--- config.mk ---
export PLATFORM = ihp-sg13g2
export DESIGN_NAME = l1_tlb
export DESIGN_NICKNAME = d
export VERILOG_FILES = /design/src/rtl/l1_tlb.sv
export SDC_FILE = /design/constraint.sdc
export NUM_CORES = 1
export LEC_CHECK = 0
export BUFFER_PORTS_ARGS = -buffer_cell sg13g2_buf_2
export CAP_MARGIN = 25
export CORE_MARGIN = 20
export CORE_UTILIZATION = 40
export CTS_CLUSTER_DIAMETER = 30
export CTS_CLUSTER_SIZE = 4
export DETAILED_ROUTE_END_ITERATION = 8
export HOLD_SLACK_MARGIN = 0.08
export SETUP_SLACK_MARGIN = 0.02
export SYNTH_ARGS = -nofsm -noshare
export SYNTH_HDL_FRONTEND = slang
export SYNTH_SLANG_ARGS = --single-unit
--- constraint.sdc ---
create_clock -name clk -period 2.1 [get_ports clk]
set_input_delay 0.315 -clock clk [delete_from_list [all_inputs] [get_ports clk]]
set_output_delay 0.315 -clock clk [all_outputs]
set_load 0.02 [all_outputs]
--- src/rtl/l1_tlb.sv ---
// l1_tlb: small fully-associative first-level TLB in front of the shared l2_tlb.
// A miss sends one query to l2_tlb, installs the returned entry into the
// round-robin victim slot, and then replays the lookup on the latched address.
module l1_tlb #(
  parameter int ENTRIES = 4
) (
  input  logic        clk,
  input  logic        resetn,
  input  logic        req_valid,
  input  logic [31:0] req_vaddr,
  input  logic        req_store,
  output logic        req_ready,
  output logic        resp_valid,
  output logic [31:0] resp_paddr,
  output logic [2:0]  resp_cattr,
  output logic [1:0]  resp_exc,
  input  logic [7:0]  cp0_asid,
  input  logic [2:0]  cp0_k0,
  input  logic        tlbw_flush,
  output logic        l2_qry_en,
  output logic [31:0] l2_qry_vaddr,
  input  logic [78:0] l2_qry_tlb,
  input  logic        l2_qry_isexist,
  input  logic        l2_qry_done
);
  localparam int IW = (ENTRIES > 1) ? $clog2(ENTRIES) : 1;

  typedef enum logic [1:0] {IDLE, QUERY, WAIT, REPLAY} state_t;

  state_t                   state_q, state_d;
  logic [ENTRIES-1:0][78:0] slot_q;
  logic [ENTRIES-1:0]       sv_q;
  logic [IW-1:0]            victim_q;
  logic                     stale_q, stale_d;
  logic [31:0]              vaddr_q, vaddr_d;
  logic                     store_q, store_d;
  logic                     resp_valid_q, resp_valid_d;
  logic [31:0]              resp_paddr_q, resp_paddr_d;
  logic [2:0]               resp_cattr_q, resp_cattr_d;
  logic [1:0]               resp_exc_q, resp_exc_d;
  logic                     install;

  // Lookup runs on the live request in IDLE and on the latched address otherwise.
  logic [31:0]        lk_va;
  logic               lk_st;
  logic [ENTRIES-1:0] match;
  logic               hit_raw, lk_hit, lk_unm;
  logic [IW-1:0]      hidx;
  logic [78:0]        sel;
  logic [19:0]        lk_pfn;
  logic [2:0]         lk_c;
  logic               lk_v, lk_d;
  logic [31:0]        lk_paddr;
  logic [2:0]         lk_cattr;
  logic [1:0]         lk_exc;

  assign lk_va  = (state_q == IDLE) ? req_vaddr : vaddr_q;
  assign lk_st  = (state_q == IDLE) ? req_store : store_q;
  assign lk_unm = (lk_va[31:30] == 2'b10);

  for (genvar i = 0; i < ENTRIES; i++) begin : g_match
    assign match[i] = sv_q[i] && (slot_q[i][78:60] == lk_va[31:13]) &&
                      ((slot_q[i][0] && slot_q[i][26]) || (slot_q[i][59:52] == cp0_asid));
  end

  // Priority select: lowest matching index wins.
  always_comb begin
    hit_raw = 1'b0;
    hidx    = '0;
    for (int i = ENTRIES-1; i >= 0; i--) begin
      if (match[i]) begin
        hit_raw = 1'b1;
        hidx    = IW'(i);
      end
    end
  end

  // A flush in the same cycle empties the TLB, so it masks any hit.
  assign lk_hit = hit_raw && !tlbw_flush;
  assign sel    = slot_q[hidx];
  assign lk_pfn = lk_va[12] ? sel[51:32] : sel[25:6];
  assign lk_c   = lk_va[12] ? sel[31:29] : sel[5:3];
  assign lk_v   = lk_va[12] ? sel[27]    : sel[1];
  assign lk_d   = lk_va[12] ? sel[28]    : sel[2];

  // Translation result: unmapped segments bypass, otherwise the selected half.
  always_comb begin
    if (lk_unm) begin
      lk_paddr = {3'b000, lk_va[28:0]};
      lk_cattr = lk_va[29] ? 3'd2 : cp0_k0;
      lk_exc   = 2'd0;
    end else begin
      lk_paddr = {lk_pfn, lk_va[11:0]};
      lk_cattr = lk_c;
      if (!lk_v)              lk_exc = 2'd2;
      else if (lk_st && !lk_d) lk_exc = 2'd3;
      else                     lk_exc = 2'd0;
    end
  end

  // Miss-handling FSM: next state, response fields, install strobe.
  always_comb begin
    state_d      = state_q;
    vaddr_d      = vaddr_q;
    store_d      = store_q;
    stale_d      = stale_q;
    install      = 1'b0;
    resp_valid_d = 1'b0;
    resp_paddr_d = resp_paddr_q;
    resp_cattr_d = resp_cattr_q;
    resp_exc_d   = resp_exc_q;
    case (state_q)
      IDLE: if (req_valid) begin
        vaddr_d = req_vaddr;
        store_d = req_store;
        if (lk_unm || lk_hit) begin
          resp_valid_d = 1'b1;
          resp_paddr_d = lk_paddr;
          resp_cattr_d = lk_cattr;
          resp_exc_d   = lk_exc;
        end else begin
          state_d = QUERY;
        end
      end
      QUERY: begin
        stale_d = tlbw_flush;
        state_d = WAIT;
      end
      WAIT: begin
        if (tlbw_flush) stale_d = 1'b1;
        if (l2_qry_done) begin
          if (stale_q || tlbw_flush) begin
            state_d = QUERY;
          end else if (l2_qry_isexist) begin
            install = 1'b1;
            state_d = REPLAY;
          end else begin
            resp_valid_d = 1'b1;
            resp_paddr_d = '0;
            resp_cattr_d = '0;
            resp_exc_d   = 2'd1;
            state_d      = IDLE;
          end
        end
      end
      REPLAY: begin
        resp_valid_d = 1'b1;
        if (lk_hit) begin
          resp_paddr_d = lk_paddr;
          resp_cattr_d = lk_cattr;
          resp_exc_d   = lk_exc;
        end else begin
          resp_paddr_d = '0;
          resp_cattr_d = '0;
          resp_exc_d   = 2'd1;
        end
        state_d = IDLE;
      end
      default: state_d = IDLE;
    endcase
  end

  // Control and response registers.
  always_ff @(posedge clk) begin
    if (!resetn) begin
      state_q      <= IDLE;
      vaddr_q      <= '0;
      store_q      <= 1'b0;
      stale_q      <= 1'b0;
      resp_valid_q <= 1'b0;
      resp_paddr_q <= '0;
      resp_cattr_q <= '0;
      resp_exc_q   <= '0;
    end else begin
      state_q      <= state_d;
      vaddr_q      <= vaddr_d;
      store_q      <= store_d;
      stale_q      <= stale_d;
      resp_valid_q <= resp_valid_d;
      resp_paddr_q <= resp_paddr_d;
      resp_cattr_q <= resp_cattr_d;
      resp_exc_q   <= resp_exc_d;
    end
  end

  // Entry storage: round-robin install, flush clears every valid bit.
  always_ff @(posedge clk) begin
    if (!resetn) begin
      slot_q   <= '0;
      sv_q     <= '0;
      victim_q <= '0;
    end else begin
      if (install) begin
        slot_q[victim_q] <= l2_qry_tlb;
        sv_q[victim_q]   <= 1'b1;
        victim_q         <= (victim_q == IW'(ENTRIES-1)) ? '0 : victim_q + 1'b1;
      end
      if (tlbw_flush) sv_q <= '0;
    end
  end

  assign req_ready    = (state_q == IDLE);
  assign l2_qry_en    = (state_q == QUERY);
  assign l2_qry_vaddr = vaddr_q;
  assign resp_valid   = resp_valid_q;
  assign resp_paddr   = resp_paddr_q;
  assign resp_cattr   = resp_cattr_q;
  assign resp_exc     = resp_exc_q;
endmodule

======== Word level (Yosys, flattened, before mapping) ========
Index checks and enable logic that the tools add are counted.
word-level totals
  bits in registers ....................... 396
  input bits .............................. 129
  logic and storage cells ................. 138
cells by class
  add/sub/neg operators ................... 1
  reductions and logical operators ........ 31
  order comparisons ....................... 3
  muxes and demuxes ....................... 67
  equal/unequal tests ..................... 20
  bitwise logic cells ..................... 2
operators by type and width
  operator                                                                      count
  316-bit bitwise mux                                                           1
  32-bit 2-to-1 mux                                                             8
  79-bit binary-select mux with 2-bit select                                    1
  79-bit demux with 2-bit select                                                1
  32-bit one-hot mux with 3 select lines                                        1
  79-bit 2-to-1 mux                                                             1
  19-bit == test                                                                4
  52-bit 2-to-1 mux                                                             1
  2-bit 2-to-1 mux                                                              19
  8-bit == test                                                                 4
  3-bit 2-to-1 mux                                                              9
  20-bit 2-to-1 mux                                                             1
  1-bit 2-to-1 mux                                                              18
  1-bit logical AND                                                             15
  2-bit != test, second input constant                                          6
  3-bit one-hot mux with 3 select lines                                         1
  2-bit == test, second input constant                                          4
  2-bit one-hot mux with 4 select lines                                         1
  1-bit logical OR                                                              6
  2-bit by 3-bit less-than comparator with 1-bit output, second input constant  2
  2-bit one-hot mux with 3 select lines                                         1
  6-bit AND reduction                                                           1
  4-bit OR                                                                      1
  2-bit AND reduction                                                           2
  14 further kinds                                                              15

======== Longest topological paths before layout ========
Gate-level depths: netlist (run 1).
  depth after elaboration ................. 20
  mapped depth ............................ 20
  depth with buffers taken out ............ 12

======== Worst setup path before layout (run 1) ========
Ideal clock, no wire load.
  path type ............................... register -> register
  start ................................... register state_q[0]
  end ..................................... register resp_exc_q[0] (netlist: resp_exc[0])
  stages on the path, launching flop included .. 19
  setup time .............................. 0.139 ns
  required time ........................... 1.961 ns
  clock period less this slack ............ 2.279 ns
  arrival ................................. 2.140 ns
  slack ................................... -0.179 ns
  cell sequence ........................... dfrbpq_1 buf_8 or2_2 buf_8 inv_8 buf_16 mux2_1 buf_4 a21o_1 nor4_2 nand4_1 a21o_1 buf_8 a21o_2 buf_8 buf_8 mux4_1 nand4_1 a221oi_1
between the ends
  word-level cells in the longest chain between the ends .. 20
  elaborated cells on any way between the ends .. 48
ends and longest elaborated chain
  what                                        RTL line     text
  start: declaration                          30           state_t state_q, state_d;
  start signal: assignment                    175          state_q <= state_d;
  2-bit zero test                             57, 58, 112
  32-bit 2-to-1 mux                           57           assign lk_va = (state_q == IDLE) ? req_vaddr : vaddr_q;
  19-bit == test                              62           assign match[i] = sv_q[i] && (slot_q[i][78:60] == lk_va[31:13]) &&
  1-bit logical AND (2 in a row)              62
  2-bit 2-to-1 mux (4 in a row)               71           if (match[i]) begin
  79-bit binary-select mux with 2-bit select  80           assign sel = slot_q[hidx];
  52-bit 2-to-1 mux (implied by the code)     80
  1-bit 2-to-1 mux                            84           assign lk_d = lk_va[12] ? sel[28] : sel[2];
  1-bit zero test                             96           else if (lk_st && !lk_d) lk_exc = 2'd3;
  1-bit logical AND                           96
  2-bit 2-to-1 mux                            96
  2-bit 2-to-1 mux                            95           if (!lk_v) lk_exc = 2'd2;
  2-bit 2-to-1 mux                            88           if (lk_unm) begin
  2-bit 2-to-1 mux                            116          if (lk_unm || lk_hit) begin
  2-bit 2-to-1 mux                            113          IDLE: if (req_valid) begin
  2-bit one-hot mux with 3 select lines       112          case (state_q)
  end signal: assignment                      182          resp_exc_q <= resp_exc_d;
  end: declaration                            40           logic [1:0] resp_exc_q, resp_exc_d;
Parallel ways exist; a longest one is shown, timed or not. The select of a mux whose other input is x is not followed.
A chain may end at the register's enable or synchronous reset.

======== Final worst setup path (run 1) ========
  start ................................... register state_q[0]
  end ..................................... register resp_paddr_q[12] (netlist: resp_paddr[12])
between the ends
  word-level cells in the longest chain between the ends .. 16
  elaborated cells on any way between the ends .. 42
ends and longest elaborated chain
  what                                        RTL line  text
  2-bit zero test                             57, 112
  32-bit 2-to-1 mux                           57
  19-bit == test                              62
  1-bit logical AND (2 in a row)              62
  2-bit 2-to-1 mux (4 in a row)               71
  79-bit binary-select mux with 2-bit select  80
  52-bit 2-to-1 mux (implied by the code)     80
  20-bit 2-to-1 mux                           81        assign lk_pfn = lk_va[12] ? sel[51:32] : sel[25:6];
  32-bit 2-to-1 mux                           88
  32-bit 2-to-1 mux                           116
  32-bit 2-to-1 mux                           113
  32-bit one-hot mux with 3 select lines      112
  end signal: assignment                      180       resp_paddr_q <= resp_paddr_d;
  end: declaration                            38        logic [31:0] resp_paddr_q, resp_paddr_d;
Parallel ways exist; a longest one is shown, timed or not. The select of a mux whose other input is x is not followed.

==> metrics, run 1 <==
WS Path Type=reg2reg; CTS tree=built; minimum clock period=2680 ps; Buf+Inv Stages, Crit Path=8; worst-path cell chain=or2_2 > inv_8 > buf_16 > buf_8 > mux2_2 > a22oi_1 > and4_1 > nand4_1 > o21ai_1 > buf_1 > and3_2 > buf_8 > buf_16 > buf_1 > buf_8 > mux2_1 > mux2_1 > a22oi_1 > o21ai_1; port buffer count=200; Hold Fails Final Rpt=0; Leak=3060 nW; # clock sinks=396; Syn Inst Count=2278; Seq/Total Area, Yosys=48.4%; Critical Path Start=state_q[0]; IR drop worst, VDD=0.0204 V; final layout net count=3589; layout cell share with drive strength beyond 1=18.2%; Final ANT Viol Nets=0; min-delay src=l2_qry_tlb[28]; multi-input combinational cell area=18400 um^2; max_cap viols=0; most used cell along the critical path=buf_8; sw power=5.28 mW; CP arrival=2950 ps; status=complete, but fails checks; Clock power frac=58.5%; fillers=4985; most instantiated library cell after synthesis=dfrbpq_1; final std cells w/o fill=3539; n_diodes=0; Final WS setup=-582 ps; Vias=20000; switch share=18.0%; total grt overflow=0; hpwl dp=84.0 mm; Post-synth top cells=dfrbpq_1 (396), mux2_1 (311), nand2_1 (217), a21oi_1 (216), nand2b_1 (177); failing checks=fanout limit, setup timing; CP Max Fanout=7; site row count=83; detailed-route DRC error count=0; final WL=109 mm; min-delay worst type=in2reg; H-tree levels=5; critical path required time=2370 ps; slowest CP cell=mux2_2; cts bufs inserted=181; Layout Area Growth over Synthesis=46.1%; Slew @ Worst Pin=319 ps; first drt pass iteration count=5; worst skew pair latency=410 ps; CP startpoint kind=flip-flop; Setup TNS=-15560 ps; share of the synthesized area in the top cell type=48.4%; GRT Total Usage=11.0%; Yosys warning count=1; Int Pwr=24.0 mW; Slew Limit Fails=0; clock tree buffer depth=4; DP Cell Count=3175; GP Congestion=0.583; Setup crit end kind=flip-flop; Sequential cell area=19400 um^2; critical path's largest stage delay=180 ps; Clock Pin Slew Worst Setup and Hold Paths=20 ps; # Taps=0; Tcrit/Tclk final=128%; largest net degree at the start of global routing=17; pre-CTS WS=-661 ps; total power draw=29.3 mW; vias per cell=5.65; leading area contributor after synthesis=dfrbpq_1; synth unique cells=42; worst r2r src=state_q[0]; Mapped Avg Cell Area=17.6 um^2; Seq pwr share=35.5%; clock skew=39.1 ps; DIE WIDTH=357 um; Routed WL per cell=30.9 um; initial antenna violation count=0; core area=99200 um^2; RSZ-0062 raised after global routing=yes; I/O pins=201; max-fanout violation count=1; combinational group share of total power=6.0%; Initial Util=40.4%; Mapped Area=40100 um^2; vias in the first global route=20600; FMAX=0.373 GHz; synth top area cells=dfrbpq_1 (48%), mux2_1 (14%), a21oi_1 (4.9%), nand2b_1 (4.0%), and2_1 (4.0%); Pwr Density=500 nW/um^2; final setup fails=38; DIE AREA=127000 um^2; Rel. slew slack=87.3%; die height=357 um; global-route wire length before repair=159 mm; Synth Flop Type=dfrbpq_1; DRT iter0 DRCs=1099; clock root cell=buf_16; top cell family by delay on the critical path=simple AND/OR/NAND/NOR gates; #FFs+latches synth=396
==> path summary, 6_finish.rpt <==
check                                       to  slack, ps  cells after the start
worst max register to register  resp_paddr[12]       -580                     19
worst min register to register         store_q        290                      2
worst min-delay path                slot_q[28]        130                      3
worst max-delay path            resp_paddr[12]       -580                     19
==> cell type report <==
cell class,count,area share (%)
inverters,74,0.709
multi-input cells,1581,31.4
clock inverters,77,0.812
repair buffers,830,14.7
flip-flops and latches,396,33.1
clock buffers,185,14.3
tie cells,396,4.91
==> layout by cell type, fill, tap and decap left out, types with 30 or more instances in the layout <==
cell,count
buf_1,400
dfrbpq_1,396
tiehi,396
mux2_1,306
buf_2,279
nand2_1,212
a21oi_1,211
buf_16,202
nand2b_1,177
and2_1,174
inv_1,119
a22oi_1,62
xor2_1,60
dlygate4sd3_1,55
nor2_1,50
nand3_1,42
buf_8,42
o21ai_1,41
buf_4,37
nor2b_1,35
inv_2,31
a221oi_1,30
==> cell families (layout without fill, tap and decap cells) <==
family,count (synthesis),after routing,share of synthesized area [%]
simple gates,807,807,17.8
flops,396,396,48.4
compound gates,360,360,8.94
mux,327,327,15.5
buf+inv,300,1166,6.26
xor+xnor,87,87,3.15
other cells,1,396,0.0181
==> metrics by stage <==
stage | hold slack [ps] | cell area [um^2] | utilization (%)
6_report | 130 | 58600 | 59.0
4_1_cts | 80.7 | 57600 | 58.0
2_1_floorplan | 270 | 43200 | -
3_3_place_gp | 288 | 47400 | 47.8
5_1_grt | 83.0 | 58600 | 59.0
3_5_place_dp | 288 | 47400 | 47.8
==> worst min-delay path, cell delays in order <==
cell	delay, ps
buf_2	70
nand2_1	30
a21oi_1	50
==> power by group through the flow <==
stage	registers (mW)	clock network, mW	logic [mW]
5_1_grt	10.4	17.6	1.88
6_report	10.4	17.1	1.76
2_1_floorplan	10.5	0	0.834
4_1_cts	10.4	17.1	1.63
3_3_place_gp	10.5	0	1.50
3_5_place_dp	10.5	0	1.51
==> per-layer routing <==
metal   global-route usage, %  vias to the layer above  routed length [um]
Metal5                      0                        -                  42
Metal4                  0.711                        6                4490
Metal1                      -                    10200                   -
Metal2                   25.0                     9285               52800
Metal3                   18.9                      554               51900
==> state kept, by name (all words and copies together), names as in the netlist <==
name          flops
resp_cattr        3
resp_valid        1
victim_q          2
resp_exc          2
state_q           2
sv_q              4
l2_qry_vaddr     32
stale_q           1
slot_q          316
store_q           1
resp_paddr       32
==> timing repair <==
action | in CTS | in global routing
gates resized for setup | 70 | 60
hold endpoints to repair | 32 | 45
cloned | 0 | 0
setup buffers | 32 | 25
endpoints found under the setup margin | 38 | 200
pin swaps | 46 | 47
hold buffers | 26 | 29
No activity file was read; power rests on OpenSTA's default activity.
==> inputs of run 2 (changes only) <==
--- a/config.mk
+++ b/config.mk
@@ -5,10 +5,10 @@
 export SDC_FILE = /design/constraint.sdc
 export NUM_CORES = 1
 export LEC_CHECK = 0
-export BUFFER_PORTS_ARGS = -buffer_cell sg13g2_buf_2
+export BUFFER_PORTS_ARGS = -buffer_cell sg13g2_buf_4
 export CAP_MARGIN = 25
 export CORE_MARGIN = 20
-export CORE_UTILIZATION = 40
+export CORE_UTILIZATION = 30
 export CTS_CLUSTER_DIAMETER = 30
 export CTS_CLUSTER_SIZE = 4
 export DETAILED_ROUTE_END_ITERATION = 8
==> run 2 against run 1 <==
  * The flow still finishes with violations (fanout limit, setup timing)
  * Combinational power increased by 3%
  * Non-clock buffer count decreased by 29
  * Clock skew decreased by 4.4 ps
  * Clock power decreased by 4%
  * Wire length decreased by 1.8%
  * Critical path depth decreased by 3
  * Hold slack got worse by 10 ps
  * Cell count decreased by 1.4%
  * Core utilization decreased by 15 points
  * Via count decreased by 2.9%
  * Flip-flop and latch count unchanged
  * Register-to-register slack improved by 80 ps
  * Largest cell class unchanged
  * Highest routed layer unchanged
==> metrics, run 2 (same netlist as run 1, synthesis figures left out) <==
Sequential cell area=19400 um^2 (unchanged); Metal2 GRT Util=19.0% (-6.0 points); # clock sinks=396 (unchanged); clock tree buffer depth=4 (unchanged); WS Path Type=reg2reg; max reg flops=316 (unchanged); worst skew pair latency=410 ps (about the same); core area=133000 um^2 (+34%); Vias=19400 (-2.9%); CTS tree=built; Hold Fails Final Rpt=0 (unchanged); total power draw=28.6 mW (-2.4%); failing checks=fanout limit, setup timing; Leak=5120 nW (+67%); GRT Total Usage=8.36% (-2.7 points); initial antenna violation count=0 (unchanged); total grt overflow=0 (unchanged); first drt pass iteration count=5 (unchanged); max-fanout violation count=1 (unchanged); min-delay worst type=in2reg; multi-input combinational cell area=18300 um^2 (-0.23%); DIE AREA=165000 um^2 (+29%); Slew @ Worst Pin=326 ps (+7.83 ps); Pwr Density=487 nW/um^2 (-2.5%); CP Max Fanout=8 (+1); critical path's largest stage delay=230 ps (+50 ps); Slew Limit Fails=0 (unchanged); slowest CP cell=and3_2; # Taps=0 (unchanged); site row count=96 (+16%); largest reg by FF count=slot_q; IR drop worst, VDD=0.0145 V (-29%); H-tree levels=5 (unchanged); die height=406 um (+14%); leading cell types in the layout, fill and taps excluded=dfrbpq_1 (396), tiehi (396), buf_1 (373); final setup fails=38 (unchanged); DP Cell Count=3150 (-0.79%); worst-path cell chain=or2_2 > inv_8 > buf_16 > mux2_2 > a221oi_1 > nor2b_2 > nand4_1 > o21ai_1 > and3_2 > buf_8 > buf_1 > buf_8 > mux2_1 > mux4_1 > a21oi_1 > o21ai_1; Metal4 WL post-DR=3.55 mm (-21%); GP Congestion=0.571 (-2.1%); most used routing layer=Metal2; max_cap viols=0 (unchanged); Tcrit/Tclk final=124% (-3.6 points); Routed WL per cell=30.7 um (-0.42%); Final ANT Viol Nets=0 (unchanged); FMAX=0.384 GHz (+2.9%); grt Metal3 use=14.6% (-4.3 points); layout cell share with drive strength beyond 1=17.6% (-0.66 points); DRT iter0 DRCs=964 (-12%); port buffer count=200 (unchanged); status=complete, but fails checks; RSZ-0062 raised after global routing=yes; critical path required time=2370 ps (about the same); clock skew=34.7 ps (-4.45 ps); Metal4 Use GR=0.165% (-0.55 points); final layout net count=3555 (-0.95%); Initial Util=30.3% (-10 points); Rel. slew slack=87.0% (-0.31 points); final WL=107 mm (-1.8%); fillers=7684 (+54%); I/O pins=201 (unchanged); clock root cell=buf_16; Metal2 wire length=52.6 mm (-0.46%); vias in the first global route=20200 (-1.8%); cts bufs inserted=176 (-2.8%); largest net degree at the start of global routing=17 (unchanged); Final WS setup=-505 ps (+76.4 ps); final std cells w/o fill=3489 (-1.4%); Layout Area Growth over Synthesis=46.3%; CP arrival=2880 ps (-70 ps); Clock Pin Slew Worst Setup and Hold Paths=20 ps (about the same); Setup crit end kind=flip-flop; global-route wire length before repair=156 mm (-1.7%); n_diodes=0 (unchanged); minimum clock period=2610 ps (-76.4 ps); DIE WIDTH=406 um (+14%); CP startpoint kind=flip-flop; Metal3 Routed Length=51.0 mm (-1.7%); vias per cell=5.56 (-1.5%); detailed-route DRC error count=0 (unchanged); hpwl dp=83.6 mm (-0.41%)
-- run 2: changes by cell type in the layout (fill, tap and decap cells not counted), sizes merged --
cell         change
dlygate4sd3      +7
inv             -13
buf             -44
-- run 2: final timing paths --
kind / start / to / slack [ps] / cells past startpoint
worst max-delay path: state_q[0] / resp_paddr[24] / -510 / 16
worst min-delay path: l2_qry_tlb[63] / slot_q[142] / 120 / 3
worst max register to register: state_q[0] / resp_paddr[24] / -510 / 16
worst min register to register: resp_paddr[30] / resp_paddr[30] / 290 / 2
-- run 2: area by class of cell --
class | instances | share of cell area, %
inverters | 74 | 0.708
clock buffers | 177 | 13.7
flip-flops and latches | 396 | 33.1
repair buffers | 801 | 15.7
multi-input cells | 1581 | 31.3
clock inverters | 64 | 0.671
tie cells | 396 | 4.90
-- run 2: power breakdown --
group | internal, mW | switching (mW)
Clock | 12.3 | 4.05
Sequential | 10.3 | 0.0567
Combinational | 0.836 | 0.975
Total | 23.5 | 5.08
-- run 2: routing by layer --
metal	share of wire (%)	up-vias
Metal1	-	10100
Metal4	3.3	8
Metal2	49	8833
Metal3	48	488
Metal5	0.10	-
-- run 2: worst max-delay path: cells and delay by family (launching register included) --
family,cells,cell delay [ps]
simple gates,4,700
compound gates,4,570
buf+inv,5,460
flops,1,170
mux,3,590
-- run 2: through the flow --
| stage | hold WS (ps) | setup slack, ps | util [%] | setup TNS, ps | area [um^2] |
|---|---|---|---|---|---|
| finish | 119 | -505 | 44.3 | -13710 | 58700 |
| global route | 80.7 | -618 | 44.3 | -18550 | 58700 |
| CTS | 80.4 | -411 | 43.8 | -10410 | 58100 |
| detailed placement | 291 | -596 | 36.4 | -18440 | 48300 |
| global placement | 290 | -638 | 36.4 | -19510 | 48300 |
| floorplan | 270 | -109 | - | -1570 | 43200 |
-- run 2: timing repair --
item,4_1_cts,5_1_grt
endpoints found under the hold margin,87,6
gates resized for setup,50,58
setup buffers,19,28
hold buffers,58,4
pin swaps,32,49
endpoints found under the setup margin,39,103
